===== src/rtl/cola_destinos_fifo.sv =====
// cola_destinos_fifo: circular FIFO of destination words between the request
// decoder and the dispatcher. It has a valid/ready handshake on both sides,
// an occupancy count, full/empty flags, a flush, and a sticky overflow flag.
// Optional build macro COLA_DEDUP_EN drops a push whose data already sits in
// the queue and pulses dup_hit for that push. Without it no comparators are
// built and dup_hit is tied low.
module cola_destinos_fifo #(
  parameter int DATA_W = 24,
  parameter int DEPTH  = 8,
  parameter int CNT_W  = $clog2(DEPTH + 1)
) (
  input  logic              clk,
  input  logic              rst,
  input  logic              clear,
  input  logic              push_valid,
  input  logic [DATA_W-1:0] push_data,
  output logic              push_ready,
  output logic              pop_valid,
  output logic [DATA_W-1:0] pop_data,
  input  logic              pop_ready,
  output logic [CNT_W-1:0]  count,
  output logic              full,
  output logic              empty,
  output logic              overflow,
  output logic              dup_hit
);

  localparam int PTR_W = (DEPTH > 1) ? $clog2(DEPTH) : 1;
  localparam logic [PTR_W-1:0] LAST = PTR_W'(DEPTH - 1);
  localparam logic [CNT_W-1:0] FULL_CNT = CNT_W'(DEPTH);

  logic [DATA_W-1:0] mem [DEPTH];
  logic [PTR_W-1:0]  wr_ptr, rd_ptr;
  logic              push_fire, pop_fire, store, dup;

  assign full       = (count == FULL_CNT);
  assign empty      = (count == '0);
  assign push_ready = !full;
  assign pop_valid  = !empty;
  assign pop_data   = mem[rd_ptr];
  assign push_fire  = push_valid & push_ready;
  assign pop_fire   = pop_valid & pop_ready;
  assign store      = push_fire & ~dup;

`ifdef COLA_DEDUP_EN
  // Match the incoming word against every live entry. The head is skipped
  // when it is leaving this cycle, so re-pushing it is not treated as a duplicate.
  always_comb begin
    int offs;
    dup  = 1'b0;
    offs = 0;
    for (int i = 0; i < DEPTH; i++) begin
      offs = (i >= int'(rd_ptr)) ? i - int'(rd_ptr) : i + DEPTH - int'(rd_ptr);
      if (offs < int'(count) && !(pop_fire && offs == 0) && mem[i] == push_data)
        dup = 1'b1;
    end
  end

  // One-cycle pulse for a push that was dropped as a duplicate.
  always_ff @(posedge clk) begin
    if (rst || clear) dup_hit <= 1'b0;
    else              dup_hit <= push_fire & dup;
  end
`else
  assign dup     = 1'b0;
  assign dup_hit = 1'b0;
`endif

  // Storage is not reset. A flushed cycle writes nothing.
  always_ff @(posedge clk) begin
    if (!rst && !clear && store) mem[wr_ptr] <= push_data;
  end

  // Pointers, occupancy and sticky overflow. Reset and flush both return to empty.
  always_ff @(posedge clk) begin
    if (rst || clear) begin
      wr_ptr   <= '0;
      rd_ptr   <= '0;
      count    <= '0;
      overflow <= 1'b0;
    end else begin
      if (store)    wr_ptr <= (wr_ptr == LAST) ? '0 : wr_ptr + 1'b1;
      if (pop_fire) rd_ptr <= (rd_ptr == LAST) ? '0 : rd_ptr + 1'b1;
      if (store && !pop_fire)      count <= count + 1'b1;
      else if (!store && pop_fire) count <= count - 1'b1;
      if (push_valid && full) overflow <= 1'b1;
    end
  end

endmodule


===== config.mk =====
export PLATFORM = ihp-sg13g2
export DESIGN_NAME = cola_destinos_fifo
export DESIGN_NICKNAME = d
export VERILOG_FILES = /design/src/rtl/cola_destinos_fifo.sv
export SDC_FILE = /design/constraint.sdc
export NUM_CORES = 1
export LEC_CHECK = 0
export BUFFER_PORTS_ARGS = -buffer_cell sg13g2_buf_4
export CORE_MARGIN = 20
export CORE_UTILIZATION = 55
export CTS_BUF_LIST = sg13g2_buf_2
export CTS_CLUSTER_DIAMETER = 30
export DETAILED_ROUTE_END_ITERATION = 12
export MAX_ROUTING_LAYER = Metal4
export PLACE_DENSITY = 0.76
export SYNTH_ARGS = -nofsm -noshare
export SYNTH_HDL_FRONTEND = slang
export SYNTH_SLANG_ARGS = --single-unit

===== constraint.sdc =====
create_clock -name clk -period 1.7 [get_ports clk]
set_input_delay 0.34 -clock clk [delete_from_list [all_inputs] [get_ports clk]]
set_output_delay 0.34 -clock clk [all_outputs]
set_load 0.01 [all_outputs]

### Yosys cells after proc, flatten, opt, wreduce, memory -nomap -nowiden

Memory sizes are Yosys's and may differ from the RTL's. A register that Yosys moved wholly into a read port is not among the register bits.
Index checks and enable logic that the tools add are counted.

* bits in registers: 11
* bits in writable memories: 192
* input port bits: 29
* output and inout port bits: 34
* word-level logic and storage cells: 36
* memories kept: 1

* add/subtract/negate cells: 4
* equal/unequal tests: 3
* muxes and demuxes: 8
* bitwise gates (word level): 2
* reductions and logical operators: 14

Memory list
* mem: words 8, width 24, read ports 1, clocked after memory_dff 1, write ports 1, line 32 `logic [DATA_W-1:0] mem [DEPTH];`

Operators with widths (number)
* 3-bit two-way mux: 4
* 4-bit two-way mux: 2
* 3-bit by 1-bit adder with 3-bit output, second input constant: 2
* 3-bit equality test, second input constant: 2
* 1-bit zero test: 6
* 1-bit logical AND: 5
* 4-bit by 1-bit adder with 4-bit output, second input constant: 1
* 4-bit equality test, second input constant: 1
* 4-bit zero test: 1
* 4-bit by 1-bit subtractor with 4-bit output, second input constant: 1
* 1-bit bitwise AND: 2
* 1-bit two-way mux: 2
* 2-bit nonzero test: 1
* 1-bit logical OR: 1

### Logic depth before layout (Yosys ltp)

Gate-level depths: netlist (run 1).

* depth after elaboration: 7
* mapped depth: 9
* depth with buffers taken out: 4

### Worst setup path before layout (run 1)

No wires, ideal clock.

* kind: register to output
* start point: register (tool-made name)
* end point: output pop_data[10]
* arrival: 1.086 ns
* data required time: 1.360 ns
* setup slack: 0.274 ns
* stages on the path, launching flop included: 6
* buffers on the path: 3
* path through: dfrbpq_1 -> buf_1 -> buf_2 -> buf_2 -> mux4_1 -> mux2_1

RTL lines
* end, declared: line 19 `output logic [DATA_W-1:0] pop_data,`

==> results of run 1 <==
## worst max-delay path: stages (launching register included)
cell      delay (ns)
dfrbpq_2        0.24
buf_16          0.11
buf_2           0.10
mux4_1          0.23
mux2_2          0.15
buf_4           0.09
## cells in the final DEF, fill, tap and decap left out, types with 3 or more instances in the layout
cell      instances
buf_4            67
tiehi           206
mux4_1           48
nor2b_1           6
nand2_1           6
dfrbpq_2          3
xnor2_1           3
buf_1            27
mux2_1          214
inv_4            22
buf_2            80
inv_2            12
a21oi_1           7
nor2_1            8
buf_16            6
dfrbpq_1        203
inv_1             9
buf_8            14
o21ai_1           7
xor2_1            3
or2_1             3
## worst paths after layout
path | cells past startpoint | slack, ns | start | end
worst max-delay path | 5 | -0.01 | register | pop_data[2]
worst min register to register | 2 | 0.30 | overflow | overflow
worst min-delay path | 2 | 0.07 | push_data[23] | mem[3][23]
worst max register to register | 6 | 0.12 | count[1] | mem[0][13]
## registers in the layout (all words and copies together), names as in the netlist, named ones only
signal / flops
mem: 192
rd_ptr: 3
wr_ptr: 3
overflow: 1
count: 4
## power breakdown
group          total, mW  switching [mW]  internal (mW)
Clock               2.36            1.43          0.931
Combinational      0.753           0.294          0.459
Sequential          6.95          0.0965           6.85
## final cells by class
cell class / count / share of cell area (%)
Sequential cell: 206 / 48.30
Clock buffer: 65 / 2.821
Inverter: 4 / 0.1041
Multi-Input combinational cell: 328 / 30.69
Timing Repair Buffer: 129 / 9.122
Clock inverter: 40 / 1.779
Tie cell: 207 / 7.186
## cell usage after synthesis (3+ instances only)
library cell  number
mux2_1           216
dfrbpq_1         206
mux4_1            48
buf_1             41
buf_2             14
buf_16            10
buf_8              8
nor2_1             8
a21oi_1            7
o21ai_1            7
nand2_1            6
nor2b_1            6
buf_4              4
inv_1              4
or2_1              3
xnor2_1            3
xor2_1             3
## stage by stage
stage	std cells	util, %
2_1_floorplan	822	-
3_3_place_gp	867	62.75
3_5_place_dp	867	62.75
4_1_cts	979	66.81
5_1_grt	979	67.15
6_report	979	67.15
## repair_timing
action,4_1_cts,5_1_grt
cloned,0,0
endpoints found under the setup margin,24,24
resized for setup,28,13
setup buffers,7,0
## per-layer routing
metal,part of all wire [%],wire length [um],up-vias
Metal1,-,-,2913
Metal2,56,16230,2438
Metal3,43,12390,32
Metal4,0.74,213,0
Metal5,0,0,-
## logic make-up after synthesis
group,count (synthesis),share of synthesized area (%)
buf+inv,81,6.491
simple gates,42,2.383
mux,264,32.54
compound gates,16,0.8833
other cells,2,0.08217
flops,206,57.13
xor+xnor,6,0.4930
==> key figures, run 1 <==
Clock tree
  • Root Buffer: buf_2
  • CTS Hold Bufs: 0
  • Worst skew pair latency: approximately 0.46 ns
  • CTS Buf Count: 63
  • Longest Clk Path Bufs: 3
  • CTS tree: done
  • Clock transition at path regs: ~0.08 ns
  • H-tree depth: 3
  • CTS sink cnt: about 200

Global routing
  • Initial antenna violation count: 0
  • First-pass GRT wire length: 44.65 mm
  • Metal4 usage: 0%
  • Grt peak-use layer: Metal2
  • Vias in the first global route: ~6200
  • Metal2 GRT Util: 20.44%
  • GRT Metal3 Usage: approximately an eighth
  • GRT overflow: 0
  • Gr usage total: 11.11%
  • Largest net degree at the start of global routing: 9

Synthesis
  • Sequential-to-total area share from yosys stat: 57.13%
  • Yosys cell types: 31
  • Synth Flop Type: dfrbpq_1
  • Syn Inst Count: 617
  • Dominant cells by area after synthesis: dfrbpq_1, mux2_1, mux4_1, buf_16, buf_1
  • Synth top area share: between 50% and 60%
  • Dominant cell type by area after synthesis: dfrbpq_1
  • Post-Syn Area: 17660 um2
  • Syn Area/Cell: 28.63 um2
  • Synth Warn #: 1
  • Register bit total from synthesis: between 200 and 250

STA
  • Final Max Tran Viols: 0
  • Min Tclk post-route: approximately 1.7 ns
  • Worst slew margin: between 80% and 90%
  • Final hold slack: between 0.07 and 0.08 ns
  • RSZ-0062 raised after global routing: true
  • Worst slew pin tran: between 0.3 and 0.4 ns
  • Sum of negative setup slack: -0.01922 ns
  • Tcrit/Tclk final: 100.8%
  • Setup ws final: -0.01390 ns
  • Pins over their fanout limit: 0
  • Endpoints failing hold: 0
  • Final setup vio count: 3
  • F_max: 0.5835 GHz
  • Setup Skew: about 0.050 ns

Die
  • Die H: between 200 and 250 um
  • Core area: between 30000 and 40000 um2
  • Placement Rows: 46
  • Top-Level Pins: 63
  • Tap Cells: 0
  • Die Wd: between 200 and 250 um
  • Initial Util: 56.74%
  • Die Area: 48060 um2

Setup path
  • Crit path DAT: roughly 1.4 ns
  • Worst setup EP type: primary output
  • Crit path launch type: register
  • Max FO, Critical Path: 7
  • CP Data Required Time: roughly 1.4 ns
  • Critical path type: register to primary output

Final layout
  • Nets@finish: ~970
  • Fillers: 1359
  • Share of cells above drive strength 1: a little over a fifth
  • Multi-input gate area: roughly 6400 um2
  • Register Area: 10100 um2
  • Finished layout cell area: around 21000 um2
  • # diodes: 0
  • P&R area growth vs syn: 18.34%

Power
  • VDD IR max: about 4.2 mV
  • P_leak: slightly below 800 nW
  • Pwr dens: 481.1 nW/um2
  • Overall Power: slightly above 10 mW

Placed design
  • # port buffers: between 60 and 70
  • Post-DP HPWL: 21.21 mm
  • Placer Congestion: 0.6108
  • Placement Cell Area: just under 20000 um2
  • Post-Place Setup Slack: around 0.13 ns

Detailed routing
  • Vias/cell: 5.498
  • DR DRC count: 0
  • WL per Instance: around 29 um
  • Via Count: 5383
  • Total Wirelength: between 20 and 30 mm
  • Starting DRT DRC Count: about 240
  • DRT antenna net count: 0
  • DRT Pass-1 Iters: 4

Run status
  • Failing checks: negative setup slack
  • Status: complete, but fails checks

Hold path
  • Min-Delay Path Class: input port to register

Job
  • MaxCap Viol Count: 0
Note: power is estimated with default switching activity, not from simulation.
==> inputs of run 2 (changes only) <==
Settings changed: CELL_PAD_IN_SITES_DETAIL_PLACEMENT set to 1, CELL_PAD_IN_SITES_GLOBAL_PLACEMENT set to 1, CORE_UTILIZATION 55 to 54, PLACE_DENSITY 0.76 to not set, PLACE_DENSITY_LB_ADDON set to 0.1.
==> run 2 against run 1 <==
Effect of this change: the run ends with max-fanout violations, negative setup slack unresolved; critical path depth stayed put; core utilization is 1.6 points lower; global-route usage is 0.51 points higher; first-iteration DRC count is 17% lower; flip-flop and latch count stayed put; die area is 1.5% higher; critical path type unchanged.
==> key figures, run 2 (synthesis results as in run 1) <==
Clock tree
  • H-tree depth: 4 (+1)
  • CTS Buf Count: 74 (+17%)
  • CTS sink cnt: 206 (unchanged)
  • Clock transition at path regs: 0.07 ns (about the same)
  • Root Buffer: buf_2
  • Longest Clk Path Bufs: 3 (unchanged)
  • Worst skew pair latency: 0.49 ns (+0.03 ns)
  • CTS tree: done

Setup path
  • Worst setup EP type: primary output
  • FF-to-FF setup slack: 0.14 ns (+0.02 ns)
  • CP Data Required Time: 1.36 ns (about the same)
  • Crit path DAT: 1.42 ns (+0.05 ns)
  • Critical path type: register to primary output
  • Worst Reg-to-Reg Cells: 5 (-1)
  • Reg2reg end: mem[0][21]
  • Crit path launch type: register
  • FF-to-FF Start: count[1]
  • Max FO, Critical Path: 7 (unchanged)

Detailed routing
  • Vias/cell: 5.577 (+1.4%)
  • Via Count: 5549 (+3.1%)
  • Total Wirelength: 29.82 mm (+3.4%)
  • DR DRC count: 0 (unchanged)
  • WL per Instance: 29.96 um (+1.8%)
  • DRT antenna net count: 0 (unchanged)
  • DRT Pass-1 Iters: 4 (unchanged)
  • Starting DRT DRC Count: 201 (-17%)

Run status
  • Failing checks: max-fanout violations, negative setup slack
  • Status: complete, but fails checks

Die
  • Tap Cells: 0 (unchanged)
  • Initial Util: 55.09% (-1.7 points)
  • Die Wd: 220.9 um (+0.75%)
  • Top-Level Pins: 63 (unchanged)
  • Die H: 220.9 um (+0.75%)
  • Placement Rows: 47 (+2.2%)
  • Core area: 32060 um2 (+3.0%)
  • Die Area: 48780 um2 (+1.5%)

Power
  • P_leak: 739.1 nW (-5.5%)
  • Pwr dens: 482.4 nW/um2 (+0.26%)
  • Overall Power: 10.14 mW (+0.79%)
  • Clock share of power: 23.6% (about the same)
  • P_int: 8.389 mW (+1.8%)
  • Comb pwr share: 7.8% (+0.3 points)
  • Sw Pwr: 1.748 mW (-3.9%)
  • Switching portion of total power: 17.24% (-0.83 points)
  • VDD IR max: 4.104 mV (-3.2%)
  • Reg power frac: 68.6% (-0.5 points)

STA
  • Worst slew pin tran: 0.3776 ns (+0.05628 ns)
  • Tcrit/Tclk final: 103.3% (+2.5 points)
  • RSZ-0062 raised after global routing: true
  • Final Max Tran Viols: 0 (unchanged)
  • Final setup vio count: 21 (+18)
  • Setup Skew: 0.04026 ns (-0.009600 ns)
  • F_max: 0.5696 GHz (-2.4%)
  • Worst slew margin: 84.94% (-2.2 points)
  • Min Tclk post-route: 1.756 ns (+0.04168 ns)
  • Pins over their fanout limit: 1 (+1)
  • Setup ws final: -0.05558 ns (-0.04168 ns)
  • Endpoints failing hold: 0 (unchanged)

Placed design
  • Post-Place Setup Slack: 0.02059 ns (-0.1080 ns)
  • # port buffers: 61 (unchanged)
  • Post-DP HPWL: 21.94 mm (+3.5%)
  • Placer Congestion: 0.6062 (-0.75%)

Final layout
  • P&R area growth vs syn: 18.97%
  • # diodes: 0 (unchanged)
  • Largest reg by FF count: mem
  • Largest register FFs: 192 (unchanged)
  • Biggest regs: mem x192, count x4
  • Nets@finish: 986 (+1.9%)
  • Most common cell after layout, fill and taps aside: mux2_1
  • Most frequent cells in the layout: mux2_1, tiehi, dfrbpq_1
  • Share of cells above drive strength 1: 21.81% (+0.052 points)

Global routing
  • Initial antenna violation count: 0 (unchanged)
  • GRT overflow: 0 (unchanged)
  • First-pass GRT wire length: 46.63 mm (+4.4%)
  • Gr usage total: 11.62% (+0.51 points)
  • Largest net degree at the start of global routing: 17 (+8)
  • Vias in the first global route: 6387 (+3.6%)

Hold path
  • Worst hold path cell count: 2 (unchanged)
  • Min-Delay Path Class: input port to register
  • Hold path startpoint: push_data[10]
  • Hold Path End: mem[6][10]

Job
  • MaxCap Viol Count: 0 (unchanged)
## run 2: cell count changes in the layout (fill, tap and decap cells not counted), sizes merged
| cell | change |
|---|---|
| dlygate4sd3 | +11 |
| inv | -7 |
| buf | +12 |
## run 2: how the worst max path moves through the flow
stage | start | end | slack [ns] | cells past startpoint
finish | register | pop_data[1] | -0.06 | 5
global route | register | pop_data[12] | -0.21 | 5
CTS | register | pop_data[12] | -0.1 | 5
detailed placement | rst | mem[5][10] | 0.02 | 6
global placement | rst | mem[5][15] | 0.06 | 6
floorplan | register | pop_data[10] | 0.27 | 5
## run 2: metrics by stage
step / area, um2 / setup TNS [ns] / std cells / util [%] / hold WS, ns
after floorplan: 19150 / 0 / 822 / - / 0.2869
after global placement: 19530 / 0 / 862 / 60.92 / 0.2799
after detailed placement: 19530 / 0 / 862 / 60.92 / 0.2953
after CTS: 20830 / -1.355 / 983 / 64.95 / 0.03878
after global routing: 21020 / -3.921 / 995 / 65.54 / 0.0008711
final: 21020 / -0.5935 / 995 / 65.54 / 0.07829
## run 2: repair_timing
action,CTS,global route
hold endpoints to repair,0,22
setup endpoints to repair,24,24
hold buffers,0,11
setup buffers,7,3
gates resized for setup,27,10
## run 2: cell type report
type                            count  area (um2)
Fill cell                        1746       11050
Clock inverter                     33       246.8
Sequential cell                   206       10100
Multi-Input combinational cell    328        6416
Inverter                            4       21.77
Tie cell                          207        1502
Timing Repair Buffer              136        1998
Clock buffer                       81       734.8
## run 2: power groups by stage
stage / Sequential (mW) / Clock (mW) / Combinational [mW]
finish: 6.96 / 2.39 / 0.788
floorplan: 7.03 / 0 / 0.500
global route: 6.97 / 2.66 / 0.861
CTS: 6.96 / 2.41 / 0.765
global placement: 7.05 / 0 / 0.737
detailed placement: 7.07 / 0 / 0.751
## run 2: layer usage
| layer | up-vias | global-route usage (%) | wire length (um) |
|---|---|---|---|
| Metal3 | 40 | 12.34 | 12230 |
| Metal2 | 2556 | 22.29 | 17340 |
| Metal4 | 0 | 0 | 245 |
| Metal5 | - | - | 0 |
| Metal1 | 2953 | - | - |
## run 2: worst max-delay path, stage by stage (launching register included)
cell	delay, ns
dfrbpq_2	0.26
buf_1	0.11
buf_8	0.10
mux4_1	0.23
mux2_1	0.14
buf_4	0.09
==> inputs of run 3 (changes only) <==
Settings changed: SETUP_SLACK_MARGIN set to 0.3.
==> run 3 against run 2 <==
Effect of this change: the run still ends with max-fanout violations, negative setup slack unresolved; clock skew grew 0.0059 ns; combinational power grew 1%; fmax grew 0.72%.
==> key figures, run 3 (synthesis results as in run 1) <==
Final layout
  • Nets@finish: 1005 (+1.9%)
  • Share of cells above drive strength 1: 23.27% (+1.5 points)
  • Largest register FFs: 192 (unchanged)
  • Most frequent cells in the layout: mux2_1, tiehi, dfrbpq_1
  • Biggest regs: mem x192, count x4
  • Fillers: 1743 (-0.17%)
  • Finished layout cell area: 21290 um2 (+1.3%)
  • Largest reg by FF count: mem
  • Non-Filler Instances: 1014 (+1.9%)
  • # diodes: 0 (unchanged)
  • Most common cell after layout, fill and taps aside: mux2_1
  • Util after Layout: 66.39% (+0.85 points)
  • P&R area growth vs syn: 20.51%

Run status
  • Failing checks: max-fanout violations, negative setup slack
  • Status: complete, but fails checks

Clock tree
  • CTS Buf Count: 74 (unchanged)
  • CTS tree: done
  • Longest Clk Path Bufs: 3 (unchanged)
  • CTS sink cnt: 206 (unchanged)
  • Worst skew pair latency: 0.49 ns (about the same)
  • Root Buffer: buf_2
  • Clock transition at path regs: 0.07 ns (about the same)
  • H-tree depth: 4 (unchanged)

Detailed routing
  • Total Wirelength: 30.32 mm (+1.7%)
  • WL per Instance: 29.90 um (-0.21%)
  • DRT antenna net count: 0 (unchanged)
  • DR DRC count: 0 (unchanged)
  • Starting DRT DRC Count: 186 (-7.5%)
  • DRT Pass-1 Iters: 4 (unchanged)
  • Vias/cell: 5.564 (-0.23%)
  • Via Count: 5642 (+1.7%)

STA
  • Setup ws final: -0.04308 ns (+0.01250 ns)
  • Pins over their fanout limit: 1 (unchanged)
  • Final Max Tran Viols: 0 (unchanged)
  • RSZ-0062 raised after global routing: true
  • Min Tclk post-route: 1.743 ns (-0.01250 ns)
  • Tcrit/Tclk final: 102.5% (-0.74 points)
  • Final setup vio count: 19 (-9.5%)
  • Worst slew pin tran: 0.2295 ns (-0.1481 ns)
  • Endpoints failing hold: 0 (unchanged)
  • Setup Skew: 0.04616 ns (+0.005901 ns)
  • F_max: 0.5737 GHz (+0.72%)
  • Worst slew margin: 90.85% (+5.9 points)

Placed design
  • Dpl cells: 862 (unchanged)
  • # port buffers: 61 (unchanged)
  • Placement Cell Area: 19530 um2 (unchanged)
  • Post-DP HPWL: 21.94 mm (unchanged)
  • Placer Congestion: 0.6062 (unchanged)

Setup path
  • Max FO, Critical Path: 7 (unchanged)
  • Crit path launch type: register
  • Crit path DAT: 1.40 ns (-0.02 ns)
  • Worst path slowest cell: dfrbpq_2
  • CP peak stage delay: 0.26 ns (about the same)
  • Worst setup EP type: primary output
  • Crit path cell chain: buf_2 > buf_8 > mux4_1 > mux2_1 > buf_4
  • CP Data Required Time: 1.36 ns (about the same)
  • Critical path type: register to primary output

Power
  • Overall Power: 10.16 mW (+0.18%)
  • Pwr dens: 477.1 nW/um2 (-1.1%)
  • P_leak: 723.9 nW (-2.1%)
  • VDD IR max: 4.129 mV (+0.63%)

Die
  • Die H: 220.9 um (unchanged)
  • Die Area: 48780 um2 (unchanged)
  • Die Wd: 220.9 um (unchanged)
  • Placement Rows: 47 (unchanged)
  • Top-Level Pins: 63 (unchanged)
  • Core area: 32060 um2 (unchanged)
  • Initial Util: 55.09% (unchanged)
  • Tap Cells: 0 (unchanged)

Global routing
  • Initial antenna violation count: 0 (unchanged)
  • Vias in the first global route: 6456 (+1.1%)
  • First-pass GRT wire length: 47.26 mm (+1.4%)
  • GRT overflow: 0 (unchanged)
  • Gr usage total: 11.76% (+0.14 points)
  • Largest net degree at the start of global routing: 17 (unchanged)

Job
  • MaxCap Viol Count: 0 (unchanged)

Hold path
  • Min-Delay Path Class: input port to register
==> run 3: cell count changes in the layout (fill, tap and decap cells not counted), sizes merged <==
| cell | before | now |
|---|---|---|
| buf | 206 | 229 |
| dlygate4sd3 | 11 | 7 |
==> run 3: path summary, 6_finish.rpt <==
path | startpoint | end | slack (ns) | depth (start not counted)
worst max register to register | wr_ptr[1] | mem[3][23] | 0.37 | 4
worst min-delay path | push_data[10] | mem[6][10] | 0.09 | 2
worst min register to register | overflow | overflow | 0.29 | 2
worst max-delay path | register | pop_data[1] | -0.04 | 5
==> run 3: power breakdown <==
| group | switching [mW] | internal, mW | total [mW] |
|---|---|---|---|
| clock | 1.36 | 1.04 | 2.40 |
| sequential | 0.0934 | 6.87 | 6.96 |
| combinational | 0.305 | 0.494 | 0.798 |
| total | 1.76 | 8.40 | 10.2 |
==> run 3: final cells by class <==
cell class | count | area [um2] | share of cell area (%)
inverters | 4 | 25.40 | 0.1193
flip-flops and latches | 206 | 10100 | 47.46
clock buffers | 81 | 734.8 | 3.452
repair buffers | 155 | 2246 | 10.55
tie cells | 207 | 1502 | 7.057
clock inverters | 33 | 246.8 | 1.159
multi-input cells | 328 | 6428 | 30.20
==> run 3: worst max-delay path: cells and delay by family, from the launching register on <==
kind | cells | cell delay [ns]
buffers and inverters | 3 | 0.30
DFF | 1 | 0.26
muxes | 2 | 0.37
==> run 3: layer usage <==
metal	part of all wire [%]	routed length, um	vias up	track usage (%)
Metal5	0	0	-	-
Metal4	1.5	464	0	0.07291
Metal3	41	12370	61	12.45
Metal2	58	17490	2589	22.55
Metal1	-	-	2992	-
==> run 3: stage by stage <==
stage,worst slack [ns],hold WS (ns),setup TNS [ns]
2_1_floorplan,0.2743,0.2869,0
3_3_place_gp,0.06301,0.2799,0
3_5_place_dp,0.02059,0.2953,0
4_1_cts,-0.08939,0.03878,-1.279
5_1_grt,-0.1983,0.0003605,-3.884
6_report,-0.04308,0.08518,-0.4260
==> run 3: timing repair <==
item / in CTS / in global routing
hold buffers: 0 / 7
pin swaps: 4 / 5
setup buffers: 21 / 10
setup endpoints to repair: 139 / 119
resized for setup: 44 / 16
endpoints found under the hold margin: 0 / 19
